Note: the PDK is modified. The flow below ran on ASAP7 with modified .lib files, in which the cells' delays, pin capacitances and power were randomly rescaled. The results are therefore not those of the original ASAP7. The other PDK files (.lef, .gds, wire RC) are unchanged.

**src/rtl/pdm_stream_scheduler.sv**
```systemverilog
// Packet-granular round-robin scheduler: muxes N_SRC PDM word streams into one AXIS
// output as fixed-length packets (tag word + data), zero-padding when a source stalls.
module pdm_stream_scheduler #(
  parameter int          N_SRC                = 2,
  parameter int          WORD_BYTES           = 4,
  parameter int          PACKET_PAYLOAD_WORDS = 64,
  parameter int          TIMEOUT_CYCLES       = 1024,
  parameter logic [15:0] TAG_MAGIC            = 16'hA5A5,
  localparam int         SRC_W                = (N_SRC > 1) ? $clog2(N_SRC) : 1,
  localparam int         DW                   = WORD_BYTES * 8
) (
  input  logic                clk,
  input  logic                rst,
  input  logic [N_SRC*DW-1:0] s_axis_tdata,
  input  logic [N_SRC-1:0]    s_axis_tvalid,
  output logic [N_SRC-1:0]    s_axis_tready,
  output logic [DW-1:0]       m_axis_tdata,
  output logic                m_axis_tvalid,
  output logic                m_axis_tlast,
  input  logic                m_axis_tready,
  output logic [SRC_W-1:0]    active_src,
  output logic                busy,
  output logic [15:0]         pad_events
);

  localparam int BEAT_W = (PACKET_PAYLOAD_WORDS > 2) ? $clog2(PACKET_PAYLOAD_WORDS) : 1;
  localparam int IDLE_W = (TIMEOUT_CYCLES > 2) ? $clog2(TIMEOUT_CYCLES) : 1;
  localparam logic [BEAT_W-1:0] LAST_BEAT  = BEAT_W'(PACKET_PAYLOAD_WORDS - 1);
  localparam logic [IDLE_W-1:0] IDLE_LIMIT = IDLE_W'(TIMEOUT_CYCLES - 1);

  typedef enum logic [1:0] {S_IDLE, S_TAG, S_DATA, S_PAD} state_t;

  state_t            r_state;
  logic [SRC_W-1:0]  r_rr_ptr;
  logic [SRC_W-1:0]  r_grant;
  logic [BEAT_W-1:0] r_beat_cnt;
  logic [IDLE_W-1:0] r_idle_cnt;
  logic [7:0]        r_seq [N_SRC];
  logic [15:0]       r_pad_events;

  logic [SRC_W-1:0]  w_next_grant;
  logic              w_found;
  logic              w_src_valid;
  logic [DW-1:0]     w_src_data;
  logic [DW-1:0]     w_tag;
  logic              w_beat_hs;

  // Round-robin search starts just after the last served source.
  always_comb begin
    w_next_grant = r_rr_ptr;
    w_found      = 1'b0;
    for (int k = 1; k <= N_SRC; k++) begin
      if (!w_found && s_axis_tvalid[SRC_W'((int'(r_rr_ptr) + k) % N_SRC)]) begin
        w_found      = 1'b1;
        w_next_grant = SRC_W'((int'(r_rr_ptr) + k) % N_SRC);
      end
    end
  end

  assign w_src_valid = s_axis_tvalid[r_grant];
  assign w_src_data  = s_axis_tdata[int'(r_grant) * DW +: DW];

  always_comb begin
    w_tag       = '0;
    w_tag[31:0] = {TAG_MAGIC, 8'(r_grant), r_seq[r_grant]};
  end

  // NOTE: every output is given a default before the case so no latch is inferred.
  always_comb begin
    m_axis_tvalid = 1'b0;
    m_axis_tdata  = '0;
    s_axis_tready = '0;
    unique case (r_state)
      S_TAG: begin
        m_axis_tvalid = 1'b1;
        m_axis_tdata  = w_tag;
      end
      S_DATA: begin
        m_axis_tvalid          = w_src_valid;
        m_axis_tdata           = w_src_data;
        s_axis_tready[r_grant] = m_axis_tready;
      end
      S_PAD:   m_axis_tvalid = 1'b1;
      default: ;
    endcase
  end

  assign m_axis_tlast = ((r_state == S_DATA) || (r_state == S_PAD)) && (r_beat_cnt == LAST_BEAT);
  assign w_beat_hs    = m_axis_tvalid && m_axis_tready;
  assign active_src   = r_grant;
  assign busy         = (r_state != S_IDLE);
  assign pad_events   = r_pad_events;

  always_ff @(posedge clk) begin
    if (rst) begin
      r_state      <= S_IDLE;
      r_rr_ptr     <= SRC_W'(N_SRC - 1);
      r_grant      <= '0;
      r_beat_cnt   <= '0;
      r_idle_cnt   <= '0;
      r_pad_events <= '0;
      // NOTE: seq is a tiny per-source register file, reset explicitly so tags restart at 0.
      for (int i = 0; i < N_SRC; i++) r_seq[i] <= '0;
    end else begin
      unique case (r_state)
        S_IDLE: begin
          if (w_found) begin
            r_grant    <= w_next_grant;
            r_beat_cnt <= '0;
            r_state    <= S_TAG;
          end
        end
        S_TAG: begin
          if (m_axis_tready) begin
            r_beat_cnt <= BEAT_W'(1);
            r_idle_cnt <= '0;
            r_state    <= S_DATA;
          end
        end
        S_DATA: begin
          // Only a silent source counts as idle; downstream backpressure does not.
          if (w_src_valid)                    r_idle_cnt <= '0;
          else if (r_idle_cnt == IDLE_LIMIT)  r_state    <= S_PAD;
          else                                r_idle_cnt <= r_idle_cnt + 1'b1;
          if (w_beat_hs) begin
            if (m_axis_tlast) begin
              r_state        <= S_IDLE;
              r_rr_ptr       <= r_grant;
              r_seq[r_grant] <= r_seq[r_grant] + 8'd1;
            end else begin
              r_beat_cnt <= r_beat_cnt + 1'b1;
            end
          end
        end
        S_PAD: begin
          if (m_axis_tready) begin
            if (m_axis_tlast) begin
              r_state        <= S_IDLE;
              r_rr_ptr       <= r_grant;
              r_seq[r_grant] <= r_seq[r_grant] + 8'd1;
              if (r_pad_events != 16'hFFFF) r_pad_events <= r_pad_events + 16'd1;
            end else begin
              r_beat_cnt <= r_beat_cnt + 1'b1;
            end
          end
        end
        default: r_state <= S_IDLE;
      endcase
    end
  end

endmodule
```
**config.mk**
```make
export PLATFORM = asap7
export DESIGN_NAME = pdm_stream_scheduler
export DESIGN_NICKNAME = d
export VERILOG_FILES = /design/src/rtl/pdm_stream_scheduler.sv
export SDC_FILE = /design/constraint.sdc
export NUM_CORES = 1
export LEC_CHECK = 0
export BC_NLDM_LIB_FILES = /design/modified/asap7sc7p5t_AO_RVT_FF_nldm_211120.lib /design/modified/asap7sc7p5t_INVBUF_RVT_FF_nldm_220122.lib /design/modified/asap7sc7p5t_OA_RVT_FF_nldm_211120.lib /design/modified/asap7sc7p5t_SIMPLE_RVT_FF_nldm_211120.lib /design/modified/asap7sc7p5t_SEQ_RVT_FF_nldm_220123.lib
export BUFFER_PORTS_ARGS = -buffer_cell BUFx3_ASAP7_75t_R
export CAP_MARGIN = 20
export CORE_MARGIN = 1
export CORE_UTILIZATION = 49
export CORNER = BC
export DETAILED_ROUTE_END_ITERATION = 12
export HOLD_SLACK_MARGIN = 2.0
export PLACE_DENSITY = 0.79
export SETUP_SLACK_MARGIN = 20.0
export SLEW_MARGIN = 40
export SYNTH_ARGS = -nofsm -noshare
export SYNTH_HDL_FRONTEND = slang
export SYNTH_SLANG_ARGS = --single-unit
```
**constraint.sdc**
```tcl
# times in ps, capacitances in fF
create_clock -name clk -period 315 [get_ports clk]
set_input_delay 94.5 -clock clk [delete_from_list [all_inputs] [get_ports clk]]
set_output_delay 94.5 -clock clk [all_outputs]
set_load 2 [all_outputs]
```
**asap7_excerpts/config.mk**
```make
# From asap7/config.mk (excerpt)
# The design's config.mk overrides what is set with ?=.
export DONT_USE_CELLS          = *x1p*_ASAP7* *xp*_ASAP7*
export DONT_USE_CELLS          += SDF* ICG*
export PLACE_DENSITY ?= 0.60
export MIN_ROUTING_LAYER       ?= M2
export MIN_CLK_ROUTING_LAYER   ?= M4
export MAX_ROUTING_LAYER       ?= M7
```
**asap7_excerpts/tech.lef**
```lef
# From asap7/lef/asap7_tech_1x_201209.lef (excerpt)
LAYER M2
  TYPE ROUTING ;
  DIRECTION HORIZONTAL ;
  WIDTH 0.018 ;
  PITCH 0.045 0.036 ;
END M2
LAYER M3
  TYPE ROUTING ;
  DIRECTION VERTICAL ;
  PITCH 0.036 ;
  WIDTH 0.018 ;
END M3
LAYER M4
  TYPE ROUTING ;
  DIRECTION HORIZONTAL ;
  PITCH 0.048 ;
  WIDTH 0.024 ;
END M4
LAYER M5
  TYPE ROUTING ;
  DIRECTION VERTICAL ;
  PITCH 0.048 ;
  WIDTH 0.024 ;
END M5
LAYER M6
  TYPE ROUTING ;
  DIRECTION HORIZONTAL ;
  PITCH 0.064 ;
  WIDTH 0.032 ;
END M6
LAYER M7
  TYPE ROUTING ;
  DIRECTION VERTICAL ;
  PITCH 0.064 ;
  WIDTH 0.032 ;
  TYPE ROUTING ;
  DIRECTION VERTICAL ;
END M7
# From asap7/lef/asap7sc7p5t_28_R_1x_220121a.lef (excerpt)
SITE asap7sc7p5t
  CLASS CORE ;
  SIZE 0.054 BY 0.270 ;
END asap7sc7p5t
```
**asap7_excerpts/setRC.tcl**
```tcl
# From asap7/setRC.tcl (excerpt)
# Resistance in kohm and capacitance in fF, per um of wire. Final timing uses extracted values instead.
set_layer_rc -layer M2 -resistance 4.62311E-02 -capacitance 1.84542E-01
set_layer_rc -layer M3 -resistance 3.63251E-02 -capacitance 1.53955E-01
set_layer_rc -layer M4 -resistance 2.03083E-02 -capacitance 1.89434E-01
set_layer_rc -layer M5 -resistance 1.93005E-02 -capacitance 1.71593E-01
set_layer_rc -layer M6 -resistance 1.18619E-02 -capacitance 1.76146E-01
set_layer_rc -layer M7 -resistance 1.25311E-02 -capacitance 1.47030E-01
set_wire_rc -signal -resistance 3.23151E-02 -capacitance 1.73323E-01
set_wire_rc -clock -resistance 5.13971E-02 -capacitance 1.44549E-01
```
**asap7_excerpts/modified/cells.lib**
```liberty
/* Modified .lib (not the original ASAP7 values) */
/* An excerpt, not the whole library; the values are the modified ones that the flow read. It holds,
   for a selection of cell families, the type with the most total area after synthesis. It also
   covers part of the worst setup path after synthesis. Some of that path's arcs have their delay
   table, with only the index points near the path's slews and loads. Where several tables fit an
   arc's edges, the slowest sets its delay; tables that set no delay on this path are left out. The
   other tables are samples, cut to their first index points. Units and nominal conditions, the same
   in each file, are given once. Everything else is left out. */
/* /design/modified/asap7sc7p5t_AO_RVT_FF_nldm_211120.lib (modified) */
library (asap7sc7p5t_AO_RVT_FF_nldm_211120) {
  delay_model : table_lookup;
  capacitive_load_unit (1,ff);
  leakage_power_unit : "1pW";
  time_unit : "1ps";
  voltage_unit : "1V";
  nom_voltage : 0.77;
  lu_table_template (delay_template_7x7_x1) {
    variable_1 : input_net_transition;
    variable_2 : total_output_net_capacitance;
  }
  power_lut_template (power_template_7x7_x1) {
    variable_1 : input_transition_time;
    variable_2 : total_output_net_capacitance;
  }
  cell (AO21x1_ASAP7_75t_R) {
    area : 0.08748;
    leakage_power () {
      value : 68.0725;
    }
    pin (Y) {
      direction : output;
      function : "(A1 * A2) + (B)";
      timing () {
        related_pin : "A2";
        timing_sense : positive_unate;
        timing_type : combinational;
        cell_rise (delay_template_7x7_x1) {
          index_1 ("40, 80, 160, 320");
          index_2 ("0.72, 1.44");
          values ( \
            "31.6926, 35.6187", \
            "37.8961, 41.8948", \
            "45.5527, 49.8596", \
            "53.8861, 58.9196" \
          );
        }
      }
      internal_power () {
        related_pin : "B";
        when : "(!A1 * !A2)";
        rise_power (power_template_7x7_x1) {
          index_1 ("5, 10");
          index_2 ("0.72, 1.44, 2.88");
          values ( \
            "0.180616, 0.189113, 0.196482", \
            "0.171944, 0.178936, 0.186563" \
          );
        }
      }
    }
    pin (A1) {
      direction : input;
      capacitance : 0.520807;
      rise_capacitance : 0.520807;
      fall_capacitance : 0.513741;
    }
    pin (A2) {
      direction : input;
      capacitance : 0.532705;
      rise_capacitance : 0.532705;
      fall_capacitance : 0.532561;
    }
    pin (B) {
      direction : input;
      capacitance : 0.532949;
      rise_capacitance : 0.526527;
      fall_capacitance : 0.532949;
    }
  }
  cell (AOI211x1_ASAP7_75t_R) {
    area : 0.17496;
    pin (Y) {
      direction : output;
      function : "(!A1 * !B * !C) + (!A2 * !B * !C)";
      timing () {
        related_pin : "B";
        timing_sense : negative_unate;
        timing_type : combinational;
        when : "(!A1 * A2 * !C)";
        cell_rise (delay_template_7x7_x1) {
          index_1 ("10, 20, 40, 80");
          index_2 ("2.88, 5.76");
          values ( \
            "31.9952, 50.5471", \
            "35.9769, 54.6016", \
            "43.1491, 62.7864", \
            "53.2586, 76.7013" \
          );
        }
      }
    }
    pin (A1) {
      direction : input;
      capacitance : 0.769247;
      rise_capacitance : 0.761964;
      fall_capacitance : 0.769247;
    }
    pin (A2) {
      direction : input;
      capacitance : 0.83748;
      rise_capacitance : 0.824197;
      fall_capacitance : 0.83748;
    }
    pin (B) {
      direction : input;
      capacitance : 0.819061;
      rise_capacitance : 0.80536;
      fall_capacitance : 0.819061;
    }
    pin (C) {
      direction : input;
      capacitance : 0.890131;
      rise_capacitance : 0.890131;
      fall_capacitance : 0.888745;
    }
  }
}
/* /design/modified/asap7sc7p5t_INVBUF_RVT_FF_nldm_220122.lib (modified) */
library (asap7sc7p5t_INVBUF_RVT_FF_nldm_211120) {
  lu_table_template (delay_template_7x7_x1) {
    variable_1 : input_net_transition;
    variable_2 : total_output_net_capacitance;
  }
  cell (BUFx2_ASAP7_75t_R) {
    area : 0.0729;
    leakage_power () {
      value : 38.2706;
    }
    pin (Y) {
      direction : output;
      function : "A";
      timing () {
        related_pin : "A";
        timing_sense : positive_unate;
        timing_type : combinational;
        cell_rise (delay_template_7x7_x1) {
          index_1 ("5, 10, 20");
          index_2 ("2.88, 5.76");
          values ( \
            "14.8429, 18.862", \
            "16.3483, 20.3698", \
            "19.0122, 23.0235" \
          );
        }
      }
    }
    pin (A) {
      direction : input;
      capacitance : 0.502027;
      rise_capacitance : 0.502027;
      fall_capacitance : 0.501734;
    }
  }
  cell (INVx1_ASAP7_75t_R) {
    area : 0.04374;
    leakage_power () {
      value : 19.8959;
    }
    pin (Y) {
      direction : output;
      function : "!A";
      timing () {
        related_pin : "A";
        timing_sense : negative_unate;
        timing_type : combinational;
        cell_fall (delay_template_7x7_x1) {
          index_1 ("5, 10, 20");
          index_2 ("0.72, 1.44, 2.88, 5.76");
          values ( \
            "5.72614, 7.78212, 11.8698, 20.007", \
            "7.21072, 9.68279, 13.871, 21.929", \
            "9.07851, 12.3954, 17.5179, 25.924" \
          );
        }
      }
    }
    pin (A) {
      direction : input;
      capacitance : 0.567484;
      rise_capacitance : 0.567453;
      fall_capacitance : 0.567484;
    }
  }
}
/* /design/modified/asap7sc7p5t_OA_RVT_FF_nldm_211120.lib (modified) */
library (asap7sc7p5t_OA_RVT_FF_nldm_211120) {
  lu_table_template (delay_template_7x7_x1) {
    variable_1 : input_net_transition;
    variable_2 : total_output_net_capacitance;
  }
  cell (OAI21x1_ASAP7_75t_R) {
    area : 0.11664;
    leakage_power () {
      value : 75.0912;
    }
    pin (Y) {
      direction : output;
      function : "(!A1 * !A2) + (!B)";
      timing () {
        related_pin : "A1";
        timing_sense : negative_unate;
        timing_type : combinational;
        cell_rise (delay_template_7x7_x1) {
          index_1 ("5, 10");
          index_2 ("0.72, 1.44, 2.88");
          values ( \
            "10.0638, 12.5929, 17.486", \
            "12.051, 14.5403, 19.4485" \
          );
        }
      }
    }
    pin (A1) {
      direction : input;
      capacitance : 1.26399;
      rise_capacitance : 1.26399;
      fall_capacitance : 1.24942;
    }
    pin (A2) {
      direction : input;
      capacitance : 1.1005;
      rise_capacitance : 1.09916;
      fall_capacitance : 1.1005;
    }
    pin (B) {
      direction : input;
      capacitance : 1.40647;
      rise_capacitance : 1.40584;
      fall_capacitance : 1.40647;
    }
  }
}
/* /design/modified/asap7sc7p5t_SIMPLE_RVT_FF_nldm_211120.lib (modified) */
library (asap7sc7p5t_SIMPLE_RVT_FF_nldm_250407) {
  lu_table_template (delay_template_7x7) {
    variable_1 : input_net_transition;
    variable_2 : total_output_net_capacitance;
  }
  power_lut_template (power_template_7x7) {
    variable_1 : input_transition_time;
    variable_2 : total_output_net_capacitance;
  }
  cell (AND2x2_ASAP7_75t_R) {
    area : 0.08748;
    cell_leakage_power : 65.8004;
    leakage_power () {
      value : 65.8004;
    }
    pin (Y) {
      direction : output;
      function : "(A * B)";
      internal_power () {
        related_pin : "B";
        rise_power (power_template_7x7) {
          index_1 ("5, 10, 20");
          index_2 ("1.44, 2.88, 5.76");
          values ( \
            "0.687194, 0.710142, 0.73223", \
            "0.676803, 0.696862, 0.721184", \
            "0.663726, 0.676133, 0.702186" \
          );
        }
      }
    }
    pin (A) {
      direction : input;
      capacitance : 0.571182;
      rise_capacitance : 0.571182;
      fall_capacitance : 0.559778;
    }
    pin (B) {
      direction : input;
      capacitance : 0.582781;
      rise_capacitance : 0.5819;
      fall_capacitance : 0.582781;
    }
  }
  cell (AND3x2_ASAP7_75t_R) {
    area : 0.10206;
    pin (Y) {
      direction : output;
      function : "(A * B * C)";
      timing () {
        related_pin : "C";
        timing_sense : positive_unate;
        timing_type : combinational;
        cell_rise (delay_template_7x7) {
          index_1 ("10, 20");
          index_2 ("1.44, 2.88");
          values ( \
            "32.1192, 36.481", \
            "34.0228, 38.3869" \
          );
        }
      }
    }
    pin (A) {
      direction : input;
      capacitance : 0.660667;
      rise_capacitance : 0.659798;
      fall_capacitance : 0.660667;
    }
    pin (B) {
      direction : input;
      capacitance : 0.618458;
      rise_capacitance : 0.618458;
      fall_capacitance : 0.607364;
    }
    pin (C) {
      direction : input;
      capacitance : 0.651973;
      rise_capacitance : 0.651973;
      fall_capacitance : 0.640013;
    }
  }
  cell (NAND2x1_ASAP7_75t_R) {
    area : 0.08748;
    cell_leakage_power : 33.5905;
    leakage_power () {
      value : 33.5905;
    }
    pin (Y) {
      direction : output;
      function : "(!A) + (!B)";
      timing () {
        related_pin : "A";
        timing_sense : negative_unate;
        timing_type : combinational;
        cell_rise (delay_template_7x7) {
          index_1 ("5, 10");
          index_2 ("0.72, 1.44, 2.88");
          values ( \
            "10.3916, 13.0746, 18.2901", \
            "12.5879, 15.287, 20.5379" \
          );
        }
      }
    }
    pin (A) {
      direction : input;
      capacitance : 1.06819;
      rise_capacitance : 1.06819;
      fall_capacitance : 1.03486;
    }
    pin (B) {
      direction : input;
      capacitance : 1.06974;
      rise_capacitance : 1.06815;
      fall_capacitance : 1.06974;
    }
  }
  cell (NOR2x1_ASAP7_75t_R) {
    area : 0.08748;
    cell_leakage_power : 25.2301;
    leakage_power () {
      value : 25.2301;
    }
    pin (Y) {
      direction : output;
      function : "(!A * !B)";
      timing () {
        related_pin : "A";
        timing_sense : negative_unate;
        timing_type : combinational;
        cell_rise (delay_template_7x7) {
          index_1 ("5, 10");
          index_2 ("0.72, 1.44, 2.88");
          values ( \
            "7.89409, 10.0919, 14.3906", \
            "9.31204, 11.58, 15.9002" \
          );
        }
      }
    }
    pin (A) {
      direction : input;
      capacitance : 0.849763;
      rise_capacitance : 0.821145;
      fall_capacitance : 0.849763;
    }
    pin (B) {
      direction : input;
      capacitance : 0.861268;
      rise_capacitance : 0.861268;
      fall_capacitance : 0.859739;
    }
  }
  cell (OR3x1_ASAP7_75t_R) {
    area : 0.08748;
    cell_leakage_power : 37.8595;
    leakage_power () {
      value : 37.8595;
    }
    pin (Y) {
      direction : output;
      function : "(A) + (B) + (C)";
    }
    pin (A) {
      direction : input;
      capacitance : 0.712528;
      rise_capacitance : 0.712528;
      fall_capacitance : 0.711189;
    }
    pin (B) {
      direction : input;
      capacitance : 0.668374;
      rise_capacitance : 0.655591;
      fall_capacitance : 0.668374;
    }
    pin (C) {
      direction : input;
      capacitance : 0.704432;
      rise_capacitance : 0.690148;
      fall_capacitance : 0.704432;
    }
  }
  cell (OR5x2_ASAP7_75t_R) {
    area : 0.13122;
    pin (Y) {
      direction : output;
      function : "(A) + (B) + (C) + (D) + (E)";
      timing () {
        related_pin : "D";
        timing_sense : positive_unate;
        timing_type : combinational;
        cell_fall (delay_template_7x7) {
          index_1 ("10, 20");
          index_2 ("1.44, 2.88, 5.76");
          values ( \
            "49.8037, 54.3588, 61.6243", \
            "51.8996, 56.4459, 63.7172" \
          );
        }
      }
    }
    pin (A) {
      direction : input;
      capacitance : 0.618317;
      rise_capacitance : 0.618317;
      fall_capacitance : 0.616681;
    }
    pin (B) {
      direction : input;
      capacitance : 0.569572;
      rise_capacitance : 0.557182;
      fall_capacitance : 0.569572;
    }
    pin (C) {
      direction : input;
      capacitance : 0.567404;
      rise_capacitance : 0.554261;
      fall_capacitance : 0.567404;
    }
    pin (D) {
      direction : input;
      capacitance : 0.567269;
      rise_capacitance : 0.553309;
      fall_capacitance : 0.567269;
    }
    pin (E) {
      direction : input;
      capacitance : 0.613019;
      rise_capacitance : 0.598257;
      fall_capacitance : 0.613019;
    }
  }
  cell (XNOR2x2_ASAP7_75t_R) {
    area : 0.16038;
    cell_leakage_power : 78.7262;
    leakage_power () {
      value : 78.7262;
    }
    pin (Y) {
      direction : output;
      function : "(A * B) + (!A * !B)";
      timing () {
        related_pin : "A";
        timing_sense : non_unate;
        timing_type : combinational;
        cell_rise (delay_template_7x7) {
          index_1 ("5, 10, 20");
          index_2 ("1.44, 2.88");
          values ( \
            "26.3338, 29.2134", \
            "27.8012, 30.6876", \
            "30.3694, 33.2522" \
          );
        }
      }
    }
    pin (A) {
      direction : input;
      capacitance : 0.941549;
      rise_capacitance : 0.935972;
      fall_capacitance : 0.941549;
    }
    pin (B) {
      direction : input;
      capacitance : 0.882476;
      rise_capacitance : 0.882476;
      fall_capacitance : 0.798849;
    }
  }
}
/* /design/modified/asap7sc7p5t_SEQ_RVT_FF_nldm_220123.lib (modified) */
library (asap7sc7p5t_SEQ_RVT_FF_nldm_220123) {
  lu_table_template (delay_template_7x7) {
    variable_1 : input_net_transition;
    variable_2 : total_output_net_capacitance;
  }
  power_lut_template (passive_power_template_7x1) {
    variable_1 : input_transition_time;
  }
  cell (DFFHQNx1_ASAP7_75t_R) {
    area : 0.2916;
    leakage_power () {
      value : 70.8281;
    }
    pin (QN) {
      direction : output;
      function : "IQN";
      timing () {
        related_pin : "CLK";
        timing_sense : non_unate;
        timing_type : rising_edge;
        cell_rise (delay_template_7x7) {
          index_1 ("5, 10");
          index_2 ("0.72, 1.44, 2.88");
          values ( \
            "47.932, 52.6624, 60.3967", \
            "50.1655, 54.8394, 62.5825" \
          );
        }
      }
    }
    pin (CLK) {
      direction : input;
      capacitance : 0.51679;
      rise_capacitance : 0.512275;
      fall_capacitance : 0.51679;
      internal_power () {
        when : "(!D * !QN)";
        fall_power (passive_power_template_7x1) {
          index_1 ("5, 10");
          values ( \
            "1.1533, 1.14399" \
          );
        }
      }
    }
    pin (D) {
      direction : input;
      capacitance : 0.615136;
      rise_capacitance : 0.615136;
      fall_capacitance : 0.613063;
    }
    ff (IQN,IQNN) {
      clocked_on : "CLK";
      next_state : "!D";
    }
  }
}
```
Results with the modified .lib:
# [Cells and area after synthesis, for the excerpt's cell types]
[synth_cells_by_type] cell="DFFHQNx1" count=53 total_area_um2=15.455
[synth_cells_by_type] cell="AO21x1" count=67 total_area_um2=5.861
[synth_cells_by_type] cell="AND2x2" count=63 total_area_um2=5.511
[synth_cells_by_type] cell="OAI21x1" count=26 total_area_um2=3.033
[synth_cells_by_type] cell="BUFx2" count=33 total_area_um2=2.406
[synth_cells_by_type] cell="INVx1" count=47 total_area_um2=2.056
[synth_cells_by_type] cell="XNOR2x2" count=9 total_area_um2=1.443
[synth_cells_by_type] cell="OR3x1" count=14 total_area_um2=1.225
[synth_cells_by_type] cell="NOR2x1" count=13 total_area_um2=1.137
[synth_cells_by_type] cell="NAND2x1" count=11 total_area_um2=0.962
[synth_cells_by_type] cell="AOI211x1" count=4 total_area_um2=0.700
[synth_cells_by_type] cell="AND3x2" count=3 total_area_um2=0.306
[synth_cells_by_type] cell="OR5x2" count=2 total_area_um2=0.262
[synth_cells_by_type] cell="other types (22)" count=124 total_area_um2=13.749
[synth_cells_by_type] cell="total" count=469 total_area_um2=54.106

# [Worst setup path after synthesis, arc by arc]
# Ideal clock, no wire load.
[synth_launch] path_type="input-to-reg" port_arrival_ps=94.5
[synth_arcs] cell="BUFx2" pins="A to Y" edges="rise to rise" input_transition_ps=0.0 fanout=8 load_cap_fF=4.86 cell_delay_ps=16.1 t_out_ps=110.6
[synth_arcs] cell="INVx1" pins="A to Y" edges="rise to fall" input_transition_ps=17.0 fanout=4 load_cap_fF=2.51 cell_delay_ps=15.2 t_out_ps=125.8
[synth_arcs] cell="OR5x2" pins="D to Y" edges="fall to fall" input_transition_ps=19.5 fanout=6 load_cap_fF=4.32 cell_delay_ps=60.0 t_out_ps=185.7
[synth_arcs] cell="AOI211x1" pins="B to Y" edges="fall to rise" input_transition_ps=27.9 fanout=7 load_cap_fF=5.67 cell_delay_ps=57.2 t_out_ps=243.0
[synth_arcs] cell="AO21x1" pins="A2 to Y" edges="rise to rise" input_transition_ps=95.6 fanout=1 load_cap_fF=0.65 cell_delay_ps=39.0 t_out_ps=282.0
[synth_arcs] cell="AND3x2" pins="C to Y" edges="rise to rise" input_transition_ps=15.8 fanout=1 load_cap_fF=0.62 cell_delay_ps=30.7 t_out_ps=312.7
[synth_capture] arrival_time_ps=312.7 required_time_ps=293.8 setup_slack_ps=-18.9

Results with the modified .lib:
==> metrics.csv <==
metric;value;unit
PwrDens;10500;mW/mm^2
max-cap violation count;0;
Yosys warnings;1;
# setup viols final;34;
share of layout cells above drive strength 1;0.542;
largest net degree at the start of global routing;21;
via count;5000;
critical path capture point type;output port;
post-synthesis register bit count;53;
Antenna diodes;0;
Slew @ Worst Pin;95.9;ps
Starting DRT DRC Count;67;
required time of the critical path;221;ps
M3 routed WL;606;um
worst setup path startpoint;active_src;
top_reg_cell synth;DFFHQNx1;
IO buf count;122;
Routed M4 length;170;um
nets;710;
fin crit period;334;ps
Clock H-tree levels;2;
Final Power;0.782;mW
Worst VDD drop;3540;uV
status;complete, but fails checks;
Synth async-reset ratio;0;
Mapped Area;54.1;um^2
hold buffer count at CTS;0;
worst reg2reg setup slack;19;ps
DP Cell Count;669;
Via-to-Cell Ratio;6.96;
Initial Util;0.503;
Post-Syn Nets;538;
Slew Limit Fails;0;
R2R Path Start;r_beat_cnt[4];
Mapped Cells;469;
Detailed Route WL;1.33;mm
worst flop-to-flop path endpoint;pad_events[10];
Antenna Nets Post-Route;0;
CTS tree;built;
Critical Path End;m_axis_tdata[27];
CP Launch Type;register;
Tcrit/Tclk final;1.06;
Hold Crit Class;in2reg;
Final Instance Count excl. Fillers;718;
die area;156;um^2
TritonRoute pass-1 iters;3;
post-DR wirelength/cell;1.85;um
gr ovfl total;0;
number of global-route vias before repair;4668;
M2 WL;477;um
f_max;2.99;GHz
width of the die;12.5;um
failing checks;setup timing;
FP Rows;38;
latest clock arrival within the worst-skew pair;43;ps
Worst Path Max Fanout;16;
first-pass GRT wire length;2.08;mm
RSZ-0062 raised after global routing;true;
Clock Pin Slew Worst Setup and Hold Paths;37;ps
DRC viols;0;
HPWL Detailed;994;um
P_leak;32.8;nW
Worst slew margin;0.700;
final worst slack;-19.1;ps
Ports;123;
clk sink count;53;
GRT Overall Usage;0.100;
area grow syn2layout;37.7;%
clock skew;4.63;ps
Mean Syn Cell Area;0.115;um^2
crit path DAT;240;ps
die height;12.5;um
Num CTS Buffers;5;
R2R depth;7;
Fin. Hold Viols;0;
core box area;107;um^2
sequential fraction of the synthesis area;0.286;
RePlAce Congestion;0.544;
clock tree buffer depth;2;
Root Buffer;BUFx2;
Cell variety after synth;35;
Crit Path Category;reg2out;
routing by layer:
layer / global-route usage / part of all wire / vias to the layer above
M5: 0.0331 / 0.057 / 0
M6: 0 / 0 / 0
M3: 0.195 / 0.46 / 333
M1: - / - / 1971
M4: 0.0245 / 0.13 / 68
M7: 0 / 0 / -
M2: 0.236 / 0.36 / 2628
registers in the layout, indices dropped and copies added, names as in the netlist, named ones only:
register,flops
active_src,1
pad_events,16
r_beat_cnt,6
r_idle_cnt,10
r_rr_ptr,1
r_seq,16
r_state,2
what timing repair did:
action | CTS | global route
gates resized for setup | 27 | 23
setup endpoints to repair | 44 | 54
setup buffers | 29 | 8
gates cloned | 4 | 0
pin swaps | 18 | 10
critical path, stage by stage (launching register included):
cell and delay (ps):
DFFHQNx1 61, BUFx3 19, BUFx4f 22, AND2x4 28, AO21x1 28, AND2x2 25, BUFx3 14
logic make-up after synthesis:
group | share of synthesized area
buf+inv | 0.0862
simple gates | 0.288
flops | 0.286
xor+xnor | 0.0326
compound gates | 0.307
stage by stage:
step / cell area [um^2] / setup TNS, ps / hold WS [ps] / worst slack (ps) / utilization
2_1_floorplan: 54.5 / -26.4 / 63.9 / -7.34 / -
3_3_place_gp: 67.9 / 0 / 65.4 / 10.2 / 0.632
3_5_place_dp: 67.9 / 0 / 66.9 / 7.86 / 0.632
4_1_cts: 72.6 / -443 / 61.8 / -17.1 / 0.675
5_1_grt: 74.5 / -833 / 62.1 / -29.4 / 0.693
6_report: 74.5 / -506 / 64.2 / -19.1 / 0.693
power by group:
group | switching [mW] | internal [mW] | leakage, nW
clock network | 0.0885 | 0.0340 | 0.236
logic | 0.0963 | 0.157 | 28.5
registers | 0.00199 | 0.405 | 4.09
worst min-delay path by stage:
| stage | start | to | slack (ps) | cells after the start |
|---|---|---|---|---|
| after floorplan | r_seq[0][4] | r_seq[0][4] | 64 | 3 |
| after global placement | r_seq[0][6] | r_seq[0][6] | 65 | 2 |
| after detailed placement | r_seq[0][4] | r_seq[0][4] | 67 | 3 |
| after CTS | rst | pad_events[4] | 62 | 2 |
| after global routing | rst | pad_events[4] | 62 | 2 |
| final | rst | pad_events[4] | 64 | 2 |
cell usage after synthesis (2+ instances only):
library cell,instances,area (um^2)
AO21x1,67,5.86
AND2x2,63,5.51
DFFHQNx1,53,15.5
INVx1,47,2.06
BUFx2,33,2.41
OAI21x1,26,3.03
OA21x2,22,2.25
AND3x1,19,1.66
OR3x1,14,1.22
NOR2x1,13,1.14
OA211x2,12,1.40
OR2x2,12,1.05
OR4x1,12,1.22
NAND2x1,11,0.962
AO22x1,9,1.18
XNOR2x2,9,1.44
OR5x1,7,0.816
AO32x1,5,0.583
NOR3x1,5,0.802
AOI211x1,4,0.700
AOI21x1,4,0.467
AND3x2,3,0.306
AND4x1,3,0.306
OAI22x1,3,0.437
OR5x2,2,0.262
XOR2x2,2,0.321
cells in the final DEF, fill, tap and decap left out, types with 3 or more instances in the layout:
cell type  count
INVx2          4
OR5x1          7
NOR2x1        13
NAND2x1       11
DFFHQNx1      53
BUFx2          6
AND3x1        19
AO22x1         9
AND2x4        21
BUFx3        187
AOI211x1       4
OR3x1         14
AO21x2         3
NOR3x1         4
BUFx6f         8
OAI21x1       26
OAI22x1        3
AOI21x1        4
XNOR2x2        9
AND2x2        42
AND4x1         3
AO21x1        64
INVx1         40
OR4x1         12
OR2x2         12
OA21x2        22
INVx3          3
AO32x1         4
OA211x2       12
AND3x2         3
final cells by class:
class / count / area [um^2]
multi-input combinational: 334 / 35.4
fill: 535 / 33.0
timing repair buffer: 199 / 18.2
sequential: 53 / 15.5
inverter: 48 / 2.33
tap: 76 / 2.22
clock inverter: 3 / 0.510
clock buffer: 5 / 0.365
(Power assumes the default switching activity.)
